==> config.mk <==
export PLATFORM = ihp-sg13g2
export DESIGN_NAME = sr_reg_bank
export DESIGN_NICKNAME = d
export VERILOG_FILES = /design/src/rtl/sr_reg_pkg.sv /design/src/rtl/sr_ret_ctl.sv /design/src/rtl/sr_reg_bank.sv
export SDC_FILE = /design/constraint.sdc
export NUM_CORES = 1
export LEC_CHECK = 0
export BUFFER_PORTS_ARGS = -buffer_cell sg13g2_buf_1
export CAP_MARGIN = 20
export CORE_ASPECT_RATIO = 1.5
export CORE_MARGIN = 20
export CORE_UTILIZATION = 40
export DETAILED_ROUTE_END_ITERATION = 10
export GPL_TIMING_DRIVEN = 0
export SYNTH_ARGS = -nofsm -noshare
export SYNTH_HDL_FRONTEND = slang
export SYNTH_SLANG_ARGS = --single-unit
==> constraint.sdc <==
create_clock -name CLK -period 1.3 [get_ports CLK]
set_clock_uncertainty 0.15 [all_clocks]
set_input_delay 0.13 -clock CLK [delete_from_list [all_inputs] [get_ports CLK]]
set_output_delay 0.13 -clock CLK [all_outputs]
set_load 0.1 [all_outputs]
==> src/rtl/sr_reg_pkg.sv <==
// Shared definitions for the retention register bank.
//   ret_state_t  : save/restore controller states
//   chunk_cnt_w  : width of the chunk index for a given chunk count
package sr_reg_pkg;

  typedef enum logic [1:0] {
    ST_IDLE      = 2'd0,
    ST_SAVING    = 2'd1,
    ST_RESTORING = 2'd2
  } ret_state_t;

  // Chunk index width; never narrower than one bit so a single-chunk
  // bank still has a legal counter.
  function automatic int chunk_cnt_w(input int n);
    return (n < 2) ? 1 : $clog2(n);
  endfunction

endpackage

==> src/rtl/sr_ret_ctl.sv <==
// Save/restore sequencer for the retention register bank.
// Walks the chunk index 0..NCHUNK-1 once per save or restore request.
// Ports:
//   clk, rst_n      : clock, asynchronous active-low reset
//   se              : scan enable; aborts any operation back to idle
//   save, restore   : requests, sampled only in idle (save wins)
//   state           : current controller state
//   idx             : chunk being transferred this cycle
//   busy            : high whenever the controller is not idle
module sr_ret_ctl
  import sr_reg_pkg::*;
#(
  parameter int NCHUNK = 4,
  parameter int CW     = 2
) (
  input  logic          clk,
  input  logic          rst_n,
  input  logic          se,
  input  logic          save,
  input  logic          restore,
  output ret_state_t    state,
  output logic [CW-1:0] idx,
  output logic          busy
);

  localparam logic [CW-1:0] LAST = CW'(NCHUNK - 1);

  always_ff @(posedge clk or negedge rst_n) begin
    if (!rst_n) begin
      state <= ST_IDLE;
      idx   <= '0;
    end else if (se) begin
      state <= ST_IDLE;
      idx   <= '0;
    end else begin
      case (state)
        ST_IDLE: begin
          idx <= '0;
          if (save)         state <= ST_SAVING;
          else if (restore) state <= ST_RESTORING;
        end
        ST_SAVING, ST_RESTORING: begin
          if (idx == LAST) begin
            state <= ST_IDLE;
            idx   <= '0;
          end else begin
            idx <= idx + 1'b1;
          end
        end
        default: begin
          state <= ST_IDLE;
          idx   <= '0;
        end
      endcase
    end
  end

  assign busy = (state != ST_IDLE);

endmodule

==> src/rtl/sr_reg_bank.sv <==
// Register bank with per-bit set/clear, scan chain and chunked retention
// save/restore into an unreset shadow register.
// Ports:
//   CLK, RSTB          : clock, asynchronous active-low reset
//   D, EN              : functional load
//   SET_MASK, CLR_MASK : per-bit set / clear requests (set wins)
//   SE, SI, SO         : scan enable, scan in, scan out (= Q MSB)
//   SAVE, RESTORE      : retention requests
//   BUSY               : save or restore in progress
//   Q, QN              : register value and its inverse
module sr_reg_bank
  import sr_reg_pkg::*;
#(
  parameter int              WIDTH   = 8,
  parameter int              CHUNK   = 2,
  parameter logic [WIDTH-1:0] RST_VAL = '0
) (
  input  logic             CLK,
  input  logic             RSTB,
  input  logic [WIDTH-1:0] D,
  input  logic             EN,
  input  logic [WIDTH-1:0] SET_MASK,
  input  logic [WIDTH-1:0] CLR_MASK,
  input  logic             SE,
  input  logic             SI,
  output logic             SO,
  input  logic             SAVE,
  input  logic             RESTORE,
  output logic             BUSY,
  output logic [WIDTH-1:0] Q,
  output logic [WIDTH-1:0] QN
);

  localparam int NCHUNK = WIDTH / CHUNK;
  localparam int CW     = chunk_cnt_w(NCHUNK);

  ret_state_t       state;
  logic [CW-1:0]    idx;
  logic [WIDTH-1:0] shadow;
  logic [WIDTH-1:0] shifted;
  logic [WIDTH-1:0] q_next;

  sr_ret_ctl #(
    .NCHUNK (NCHUNK),
    .CW     (CW)
  ) u_ctl (
    .clk     (CLK),
    .rst_n   (RSTB),
    .se      (SE),
    .save    (SAVE),
    .restore (RESTORE),
    .state   (state),
    .idx     (idx),
    .busy    (BUSY)
  );

  if (WIDTH == 1) begin : g_shift1
    assign shifted = SI;
  end else begin : g_shiftn
    assign shifted = {Q[WIDTH-2:0], SI};
  end

  // Any asserted set/clear bit turns the cycle into a mask update: masked
  // bits are forced and the rest hold, so D is only loaded on cycles with
  // no mask activity at all.
  always_comb begin
    q_next = Q;
    if (SE) begin
      q_next = shifted;
    end else begin
      case (state)
        ST_RESTORING: begin
          for (int k = 0; k < NCHUNK; k++) begin
            if (idx == CW'(k)) q_next[k*CHUNK +: CHUNK] = shadow[k*CHUNK +: CHUNK];
          end
        end
        ST_SAVING: q_next = Q;
        default: begin
          if ((|SET_MASK) || (|CLR_MASK)) q_next = (Q & ~CLR_MASK) | SET_MASK;
          else if (EN)                    q_next = D;
        end
      endcase
    end
  end

  always_ff @(posedge CLK or negedge RSTB) begin
    if (!RSTB) Q <= RST_VAL;
    else       Q <= q_next;
  end

  // Shadow has no reset so retained contents survive RSTB; a scan abort
  // leaves already-saved chunks untouched.
  always_ff @(posedge CLK) begin
    if (!SE && state == ST_SAVING) begin
      for (int k = 0; k < NCHUNK; k++) begin
        if (idx == CW'(k)) shadow[k*CHUNK +: CHUNK] <= Q[k*CHUNK +: CHUNK];
      end
    end
  end

  assign QN = ~Q;
  assign SO = Q[WIDTH-1];

endmodule

== Word level (Yosys, flattened, before mapping) ==
Index checks and enable logic that the tools add are counted.
W data, S select, Z words.
Storage, ports and cells
  bits in registers: 20
  memories kept: 0
  bits in read-only memories: 0
  logic and storage cells: 62
  output and inout bits: 18
  bits in latches: 0
  bits in writable memories: 0
Operators by class
  bitwise operators: 4
  reduce and logical (&&, ||, !) cells: 19
  multiplexer cells: 16
  div/mod/pow operators: 0
  $lt $le $gt $ge: 0
  equality and inequality tests: 12
  $mul: 0
  shifts and indexed selects: 0
  $add $sub $neg: 1
Operator list (count)
  $mux W8: 3
  $mux W2: 11
  $not A8 Y8: 2
  $pmux W8 S2: 1
  $reduce_or A8 Y1: 2
  $ne A3 B3 Y1 const B: 5
  $reduce_and A3 Y1: 4
  $reduce_and A2 Y1: 5
  $and A8 B8 Y8: 1
  $or A8 B8 Y8: 1
  $eq A2 B2 Y1 const B: 3
  $eq A2 B1 Y1 const B: 2
  $logic_not A2 Y1: 2
  $ne A4 B4 Y1 const B: 1
  $pmux W2 S2: 1
  $reduce_bool A4 Y1: 1
  $add A2 B1 Y2 const B: 1
  $ne A2 B2 Y1 const B: 1
  $reduce_bool A2 Y1: 1
  $reduce_or A2 Y1: 1
  $logic_and A1 B1 Y1: 1
  $logic_not A1 Y1: 1
  $logic_or A1 B1 Y1: 1

== Longest topological paths before layout ==
Gate-level depths: netlist of run 1.
  word-level depth: 6
  mapped depth: 7
  gate-level depth less buffers: 5

== Cells and area by module ==
From an unflattened synthesis of run 1, not the netlist that was laid out.
Unflattened totals
  cells, all modules: 160
  area total of the unflattened synthesis: 2423.7 sq um
Modules (own cells, without submodules)
  sr_reg_bank: times used 1, seq. area each 783.8 sq um, area an instance 2108.0 sq um, cells an instance 144
  sr_ret_ctl: times used 1, seq. area each 196.0 sq um, area an instance 315.7 sq um, cells an instance 16

== Worst setup path after synthesis of run 1 ==
No wires, ideal clock.
  path type: reg-to-reg
  start: register Q[1]
  end: register Q[2]
  stages on the path, launching flop included: 5
  data arrival time: 1.209 ns
  period minus slack after synthesis: 1.502 ns
  library setup time: 0.143 ns
  path slack: -0.202 ns
  path buffers: 0
  data required time: 1.007 ns
  path through: dfrbpq_1 -> inv_1 -> nand2_1 -> a21oi_1 -> a22oi_1
On the way
  cells in the longest elaborated chain, start to end: 1
RTL lines
  start: declaration: RTL line sr_reg_bank.sv:30  | output logic [WIDTH-1:0] Q,
  start signal: assignment: RTL line sr_reg_bank.sv:88  | else Q <= q_next;
  $mux W8: RTL line sr_reg_bank.sv:68  | if (SE) begin
No other way between the ends.
A chain may end at the register's enable or synchronous reset.

== Worst setup path after layout of run 1 ==
  start: input CLR_MASK[1]
  end: register Q[1]
On the way
  cells in the longest elaborated chain, start to end: 6
RTL lines
  start: declaration: RTL line sr_reg_bank.sv:23  | input logic [WIDTH-1:0] CLR_MASK,
  $not A8 Y8: RTL line sr_reg_bank.sv:79  | if ((|SET_MASK) || (|CLR_MASK)) q_next = (Q & ~CLR_MASK) | SET_MASK;
  $and A8 B8 Y8: RTL line sr_reg_bank.sv:79
  $or A8 B8 Y8: RTL line sr_reg_bank.sv:79
  $mux W8: RTL line sr_reg_bank.sv:79
  $pmux W8 S2: RTL line sr_reg_bank.sv:71  | case (state)
  $mux W8: RTL line sr_reg_bank.sv:68
Several ways; a longest one is shown, not always the timed one.

==> metrics.yaml, run 1 <==
cts_buffer_depth: 2
outcome: "complete, no violations"
critical_path.slowest_cell: "nor4_2"
fmax_mhz: 793
max_stage_delay_ps: 180
die_y_um: 137
worstPathMaxFanout: 8
ys_seq_area_share_pct: 39.0
wl_per_cell_um: 27.3
grt_pass1_wl_um: 10700
crit_path_end_kind: "flop"
hp-class: "primary input to flop"
dp_cells: 248
n_antenna_cell: 0
n_tap_cell: 0
remaining_drc_errors: 0
synth-main-ff-cell: "dfrbpq_1"
p_per_area_mw_per_mm2: 601
grt_max_degree: 9
grt_use_total_pct: 6.98
route.antenna.remaining_nets: 0
worst_slew_pin_slew_ps: 434
final_cells: 262
synth_warnings: 1
ys_types: 22
cts_tree: "done"
p_leak_nw: 173
die_area_mm2: 0.0143
critPathKind: "primary input to flop"
max-cap-violations: 0
synth.area.top_cells: "dfrbpq_1 39%, o21ai_1 10%, nand2_1 8.4%"
critPathArrivalTime_ps: 1170
cts_root_buf: "buf_4"
wl_metal3_um: 2630
vdd_drop_max_uv: 4380
antenna_found_initial: 0
clock_sinks: 20
place.gp.congestion: 0.495
startpoint_type: "primary input"
finalCritPeriodShare_pct: 97.1
first_global_vias: 1544
placed_area_mm2: 0.00302
path_cells: "buf_1 > nor4_2 > nand4_1 > buf_4 > buf_8 > nor4_2 > buf_4 > or2_1 > a22oi_1"
post-route-min-period_ps: 1260
dp_hpwl_um: 5520
yosysTopAreaCell: "dfrbpq_1"
overflow: 0
drv_fanout: 0
wl_metal4_um: 345
vias: 1546
fillers: 359
syn_to_final_growth_pct: 29.7
port_buffers: 47
via_per_inst: 5.90
yosys.area.top_type_share_pct: 39.0
cts.clk_slew.worst_paths_ps: 40
cp.required_ps: 1210
floorplan.initialDensity_pct: 43.0
h-tree-depth: 2
r2r_setup_slack_ps: 60
syn_inst: 182
setup_viol: 0
synth_area_per_cell_um2: 13.8
core-area_mm2: 0.00584
final_cell_mix: "67 x buf_1, 29 x nand2_1, 29 x o21ai_1, 20 x a21oi_1, 18 x dfrbpq_1"
clk_latency_ps: 190
synth_seq_cells: 20
wl_um: 7140
fin_area_mm2: 0.00326
dieWidth_um: 105
dr.first_iter.drc_count: 116
drive_gt1_share_pct: 11.8
dr.pass1.iters: 4
cts_buffers: 5
relSlewSlack_pct: 82.7
p_total_mw: 1.96
final_common_cell: "buf_1"
final_max_slew_viol_count: 0
fin_nets: 295
metal2Wirelength_um: 4150
rows: 24
finalHoldViolCount: 0
pin_count: 49
syn-cell-area_mm2: 0.00251
## per-layer routing
layer / up-vias / part of all wire (%) / GRT usage (%)
Metal1: 819 / - / -
Metal2: 675 / 58 / 19.6
Metal3: 50 / 37 / 9.16
Metal4: 2 / 4.8 / 0.498
Metal5: - / 0.28 / 0
## critical path, delay by kind of cell
family / cells / cell delay, ps
and+or+nand+nor: 4 / 540
AOI/OAI and AO/OA: 1 / 80
buffers and inverters: 4 / 430
## kinds of logic after synthesis
kind of cell / after synthesis / synth area share (%)
AND/OR/NAND/NOR: 73 / 27.0
other: 1 / 0.289
flip-flops: 20 / 39.0
buffers and inverters: 21 / 5.78
multiplexers: 8 / 5.78
AO/OA/AOI/OAI: 59 / 22.2
## through the flow
stage | setup WS (ps) | utilization (%) | hold WS (ps) | setup TNS, ps
after CTS | 6.10 | 54.5 | 82.4 | 0
after global placement | -195 | 50.2 | 167 | -1230
after detailed placement | -334 | 51.7 | 165 | -2430
after global routing | -19.7 | 55.8 | 114 | -28.6
final | 38.2 | 55.8 | 105 | 0
after floorplan | -29.6 | - | 77.0 | -29.6
## path summary, 6_finish.rpt
check | start | to | cells after the start
min in group asynchronous | RSTB | Q[5] | 2
worst min register to register | u_ctl.state[0] | u_ctl.state[1] | 1
worst max register to register | u_ctl.state[0] | Q[1] | 7
worst max-delay path | CLR_MASK[1] | Q[1] | 9
worst min-delay path | SI | Q[0] | 4
max in group asynchronous | RSTB | Q[2] | 2
## cell usage after synthesis, drive strengths merged (3+ instances only)
cell type	n
nand2b	5
dfrbpq	20
o21ai	29
inv	9
a21oi	20
nor2b	10
a22oi	9
nor3	14
buf	12
nor2	3
nand2	29
mux2	8
nor4	6
## final cells by class
| class | instances | area [um2] | area share, % |
|---|---|---|---|
| Clock buffer | 5 | 72.6 | 2.23 |
| Tie cell | 8 | 58.1 | 1.78 |
| Inverter | 9 | 74.4 | 2.28 |
| Buffer | 11 | 109 | 3.34 |
| Sequential cell | 20 | 983 | 30.2 |
| Multi-Input combinational cell | 140 | 1380 | 42.3 |
| Timing Repair Buffer | 69 | 581 | 17.8 |
## what timing repair did
item | 4_1_cts | 5_1_grt
hold buffers | 2 | 0
setup buffers | 4 | 4
gates resized for setup | 13 | 7
endpoints found under the setup margin | 9 | 10
endpoints found under the hold margin | 2 | 0
pin swaps | 4 | 5
## sequential cells by signal, indices dropped and copies added (netlist names)
| name | flops |
|---|---|
| Q | 8 |
| shadow | 8 |
| u_ctl.idx | 2 |
| u_ctl.state | 2 |
## report_power, final
group / internal [mW] / total, mW / switching (mW)
combinational: 0.165 / 0.643 / 0.478
clock: 0.142 / 0.286 / 0.144
sequential: 0.962 / 1.03 / 0.0677
(Power assumes the default switching activity.)
==> run 2: changes to the inputs <==
- ABC_AREA: default -> 1
==> metrics.yaml, run 2 <==
vias: 1434  # -7.2%
crit_family: "simple AND/OR/NAND/NOR gates"
fillers: 373  # +3.9%
fmax_mhz: 834  # +5.3%
n_antenna_cell: 0  # unchanged
yosys.area.top_type_share_pct: 39.8  # +0.77 points
finalCritPeriodShare_pct: 92.2  # -4.9 points
max_stage_delay_ps: 180  # about the same
finalHoldViolCount: 0  # unchanged
dr.first_iter.drc_count: 104  # -10%
crit_buf_inv: 4  # unchanged
worstPathMaxFanout: 8  # unchanged
synth.area.top_cells: "dfrbpq_1 40%, nand2_1 15%, o21ai_1 6.6%"
rows: 24  # unchanged
synth_warnings: 1  # unchanged
core-area_mm2: 0.00579  # -0.75%
holdWs_ps: 31.3  # -73.8 ps
crit_cells: 10  # +1
final_max_slew_viol_count: 0  # unchanged
via_per_inst: 5.23  # -11%
critPathCapture: "Q[7]"
dieWidth_um: 104  # -0.61%
relSlewSlack_pct: 83.2  # +0.48 points
overflow: 0  # unchanged
clock_sinks: 20  # unchanged
critical_path.slowest_cell: "dfrbpq_1"
cp.required_ps: 1230  # +20 ps
power_frac_seq_pct: 45.0  # -7.6 points
grt_use_metal4_pct: 0  # -0.50 points
hp-class: "primary input to flop"
use_metal3_pct: 9.21  # +0.040 points
switchingPower_mw: 1.17  # +70%
seq_area_um2: 992  # +0.92%
internal_power_mw: 1.45  # +15%
n_tap_cell: 0  # unchanged
outcome: "complete, no violations"
synth_most_common_cell: "nand2_1"
critPathKind: "flop to flop"
p_clk_share_pct: 11.3  # -3.3 points
ys_seq_area_share_pct: 39.8  # +0.77 points
comb_power_share_pct: 43.7  # +11 points
grt_pass1_wl_um: 9020  # -15%
p_total_mw: 2.63  # +34%
grt_max_degree: 9  # unchanged
synth_seq_cells: 20  # unchanged
p_per_area_mw_per_mm2: 841  # +40%
drv_fanout: 0  # unchanged
swShare_pct: 44.7  # +9.5 points
remaining_drc_errors: 0  # unchanged
top_regs: "Q (8), shadow (8)"
final_cells: 274  # +4.6%
dp_cells: 264  # +6.5%
port_buffers: 48  # +2.1%
wl_um: 5980  # -16%
post-route-min-period_ps: 1200  # -63.2 ps
cts_tree: "done"
floorplan.initialDensity_pct: 42.5  # -0.52 points
startpoint_type: "flop"
startpoint: "u_ctl.state[0]"
antenna_found_initial: 0  # unchanged
r2r_end: "Q[7]"
route.antenna.remaining_nets: 0  # unchanged
synth-main-ff-cell: "dfrbpq_1"
die_area_mm2: 0.0142  # -1.3%
max-cap-violations: 0  # unchanged
path_cells: "inv_2 > nand2_2 > inv_2 > buf_2 > nor2_2 > nand2_2 > nand2_2 > inv_2 > nand2_1 > nand2_1"
dp_hpwl_um: 5020  # -9.2%
grtUsagemetal2_pct: 16.2  # -3.4 points
setup_viol: 0  # unchanged
r2r_setup_slack_ps: 100  # +40 ps
synth_area_per_cell_um2: 12.2  # -11%
h-tree-depth: 2  # unchanged
syn_to_final_growth_pct: 26.8
drive_gt1_share_pct: 20.8  # +9.0 points
ys_types: 19  # -14%
syn-cell-area_mm2: 0.00246  # -2.0%
cts_buffers: 5  # unchanged
grt_use_total_pct: 6.10  # -0.88 points
synth_common_cells: "52 x nand2_1, 22 x inv_1, 20 x dfrbpq_1"
cts.clk_slew.worst_paths_ps: 40  # about the same
critPathArrivalTime_ps: 1130  # -40 ps
clk_latency_ps: 190  # about the same
final_common_cell: "buf_1"
dr.pass1.iters: 4  # unchanged
reg2regPathDepth: 10  # +3
crit_path_end_kind: "flop"
worst_slew_pin_slew_ps: 422  # -11.9 ps
multiInputGateArea_mm2: 0.00132  # -4.6%
rsz0062_at_grt: "no"
cts_root_buf: "buf_4"
grt_most_used_layer: "Metal2"
yosysTopAreaCell: "dfrbpq_1"
cts_buffer_depth: 2  # unchanged
syn_inst: 201  # +10%
final_cell_mix: "57 x buf_1, 51 x nand2_1, 18 x o21ai_1, 16 x nor2_1"
first_global_vias: 1410  # -8.7%
p_leak_nw: 175  # +1.3%
die_y_um: 136  # -0.69%
min_from: "SI"
fin_nets: 306  # +3.7%
crit-reg2reg-launch: "u_ctl.state[0]"
vdd_drop_max_uv: 8530  # +95%
place.gp.congestion: 0.538  # +8.6%
wl_per_cell_um: 21.8  # -20%
pin_count: 49  # unchanged
-- run 2: changes by cell type after synthesis, moves of 7 or more --
cell | before | now
a21oi_1 | 20 | 13
a22oi_1 | 9 | 0
buf_1 | 10 | 2
inv_1 | 9 | 22
mux2_1 | 8 | 0
nand2_1 | 29 | 52
nand2_2 | 0 | 10
nor2_1 | 3 | 17
nor2_2 | 0 | 12
nor2b_1 | 10 | 2
o21ai_1 | 29 | 18
-- run 2: metal layers --
metal / up-vias / wire [um]
Metal1: 797 / -
Metal2: 613 / 3350
Metal3: 24 / 2540
Metal4: 0 / 84
Metal5: - / 0
-- run 2: how the worst min path moves through the flow --
stage,to,slack [ps],cells past startpoint
detailed placement,shadow[2],130,2
finish,Q[0],30,5
global route,Q[0],30,5
floorplan,Q[1],80,0
global placement,shadow[2],130,2
CTS,Q[0],30,5
-- run 2: cell type report --
class	instances	area share, %
plain buffers	3	0.813
inverters	26	6.22
repair buffers	60	14.6
multi-input cells	151	42.1
flip-flops and latches	20	31.8
clock buffers	6	2.56
tie cells	8	1.86
-- run 2: metrics by stage --
stage / TNS [ps] / instance area (um2) / worst slack (ps) / util, %
after floorplan: -81.4 / 2570 / -81.4 / -
after global placement: -920 / 2920 / -125 / 50.4
after detailed placement: -1400 / 2980 / -196 / 51.4
after CTS: -2.41 / 3080 / -2.41 / 53.2
after global routing: 0 / 3120 / 9.55 / 53.9
final: 0 / 3120 / 101 / 53.9
-- run 2: power by group through the flow --
stage / Sequential (mW) / Combinational, mW / Clock, mW
5_1_grt: 1.20 / 1.22 / 0.330
3_5_place_dp: 1.19 / 1.14 / 0
6_report: 1.18 / 1.15 / 0.297
4_1_cts: 1.18 / 1.15 / 0.306
3_3_place_gp: 1.19 / 1.13 / 0
2_1_floorplan: 1.45 / 0.660 / 0
-- run 2: cells by family after synthesis --
group           count (synthesis)  share of synthesized area [%]
other cells                     1                          0.295
flops                          20                           39.8
simple gates                  120                           41.5
compound gates                 31                           11.4
buf+inv                        29                           7.00
-- run 2: worst min-delay path: stages --
cell and delay (ps):
buf_1 50, nand2_1 40, nand2_1 50, nand2_1 40, nand2_1 40
-- run 2: timing repair --
action	CTS	global route
endpoints found under the hold margin	1	0
setup buffers	0	3
hold buffers	1	0
pin swaps	2	3
resized for setup	3	6
gates cloned	0	0
setup endpoints to repair	8	10
==> run 3: changes to the inputs <==
- ABC_CLOCK_PERIOD_IN_PS: default -> 1300
- CORE_ASPECT_RATIO: 1.5 -> 0.9
==> metrics.yaml, run 3 (same netlist as run 2, synthesis figures left out) <==
final_max_slew_viol_count: 0  # unchanged
dp_hpwl_um: 4940  # -1.6%
max-cap-violations: 0  # unchanged
port_buffers: 48  # unchanged
grt_pass1_wl_um: 9540  # +5.8%
wl_per_cell_um: 22.1  # +1.5%
holdPathStages: 5  # unchanged
reg2regPathDepth: 10  # unchanged
vdd_drop_max_uv: 6240  # -27%
core-area_mm2: 0.00558  # -3.6%
p_per_area_mw_per_mm2: 834  # -0.80%
vias: 1433  # -0.070%
r2r_end: "Q[4]"
remaining_drc_errors: 0  # unchanged
path_cells: "buf_1 > nor2_2 > nand2_2 > nor2_2 > nand2_2 > buf_2 > nor2_2 > nand2_2 > buf_8 > nand2_2 > inv_2 > nand2_1 > nand2_1"
setup_viol: 0  # unchanged
relSlewSlack_pct: 83.0  # -0.19 points
via_per_inst: 5.19  # -0.79%
n_tap_cell: 0  # unchanged
worst_slew_pin_slew_ps: 427  # +4.77 ps
overflow: 0  # unchanged
drive_gt1_share_pct: 20.3  # -0.51 points
die_y_um: 114  # -16%
n_antenna_cell: 0  # unchanged
route.antenna.remaining_nets: 0  # unchanged
fin_area_mm2: 0.00316  # +1.1%
crit-reg2reg-launch: "u_ctl.state[0]"
post-route-min-period_ps: 1210  # +12.0 ps
clock_sinks: 20  # unchanged
startpoint_type: "primary input"
clk_latency_ps: 190  # about the same
syn_to_final_growth_pct: 28.2
rows: 18  # -25%
grt_use_total_pct: 6.30  # +0.21 points
hp-class: "primary input to flop"
finalCritPeriodShare_pct: 93.1  # +0.92 points
min_to: "Q[0]"
outcome: "complete, no violations"
finalHoldViolCount: 0  # unchanged
cts_buffers: 5  # unchanged
pin_count: 49  # unchanged
fmax_mhz: 826  # -0.99%
placed_area_mm2: 0.00298  # unchanged
max_stage_delay_ps: 130  # -50 ps
critPathArrivalTime_ps: 1140  # about the same
top_regs: "Q (8), shadow (8)"
final_cell_mix: "59 x buf_1, 51 x nand2_1, 18 x o21ai_1, 16 x nor2_1"
final_util_pct: 56.5  # +2.6 points
antenna_found_initial: 0  # unchanged
crit_top_cell: "nand2_2"
dieWidth_um: 123  # +18%
r2r_setup_slack_ps: 110  # about the same
drv_fanout: 0  # unchanged
crit_path_end_kind: "flop"
critPathKind: "primary input to flop"
cts_root_buf: "buf_4"
final_common_cell: "buf_1"
h-tree-depth: 2  # unchanged
dr.pass1.iters: 4  # unchanged
die_area_mm2: 0.0140  # -0.85%
cts_buffer_depth: 2  # unchanged
first_global_vias: 1506  # +6.8%
cts_tree: "done"
critical_path.slowest_cell: "nor2_2"
dr.first_iter.drc_count: 57  # -45%
place.gp.congestion: 0.532  # -1.0%
floorplan.initialDensity_pct: 44.1  # +1.6 points
fin_nets: 308  # +0.65%
p_leak_nw: 160  # -9.0%
worstPathMaxFanout: 8  # unchanged
grt_max_degree: 9  # unchanged
cts.clk_slew.worst_paths_ps: 40  # about the same
min_from: "SI"
cp.required_ps: 1230  # about the same
wl_um: 6110  # +2.2%
run 3: changes by cell type in the layout (fill, tap and decap cells not counted):
cell / before / now
buf_2: 5 / 2
a21oi_2: 1 / 0
buf_8: 0 / 1
a21oi_1: 12 / 13
buf_4: 6 / 8
buf_1: 57 / 59
run 3: metrics by stage:
| step | TNS (ps) | setup slack, ps | total power [mW] | hold WS [ps] | instances |
|---|---|---|---|---|---|
| 4_1_cts | -4.41 | -4.41 | 2.65 | 25.4 | 273 |
| 3_5_place_dp | -1630 | -216 | 2.34 | 136 | 264 |
| 2_1_floorplan | -81.4 | -81.4 | 2.11 | 77.0 | 208 |
| 3_3_place_gp | -1110 | -153 | 2.33 | 130 | 256 |
| 5_1_grt | -0.764 | -0.764 | 2.77 | 28.8 | 276 |
| 6_report | 0 | 89.3 | 2.63 | 24.4 | 276 |
run 3: final cells by class:
class | instances | area, um2
repair buffers | 62 | 499
inverters | 26 | 194
plain buffers | 3 | 23.6
clock buffers | 6 | 79.8
multi-input cells | 151 | 1310
tie cells | 8 | 58.1
flip-flops and latches | 20 | 992
fillers | 364 | 2430
run 3: worst max-delay path: cells and delay by family:
| kind | cells | cell delay [ps] |
|---|---|---|
| buffers and inverters | 4 | 330 |
| AND/OR/NAND/NOR | 9 | 680 |
run 3: report_power, final:
| group | switching, mW | internal [mW] |
|---|---|---|
| registers | 0.109 | 1.07 |
| logic | 0.920 | 0.231 |
| clock network | 0.149 | 0.150 |
| total | 1.18 | 1.46 |
run 3: worst max path at each step:
stage / start / endpoint / slack, ps
floorplan: Q[1] / Q[1] / -80
global placement: CLR_MASK[5] / Q[6] / -150
detailed placement: CLR_MASK[7] / Q[6] / -220
CTS: CLR_MASK[7] / Q[6] / -4
global route: CLR_MASK[4] / Q[6] / -0.8
finish: CLR_MASK[7] / Q[6] / 90
run 3: timing repair:
| action | CTS | global route |
|---|---|---|
| hold endpoints to repair | 1 | 0 |
| setup endpoints to repair | 9 | 10 |
| resized for setup | 3 | 6 |
| setup buffers | 2 | 3 |
| hold buffers | 1 | 0 |
| pin swaps | 2 | 4 |
run 3: layer usage:
metal   wire [um]  up-vias  track usage [%]
Metal5          0        -                0
Metal4         66        0                0
Metal3       2870       13             10.3
Metal2       3170      621             15.8
Metal1          -      799                -
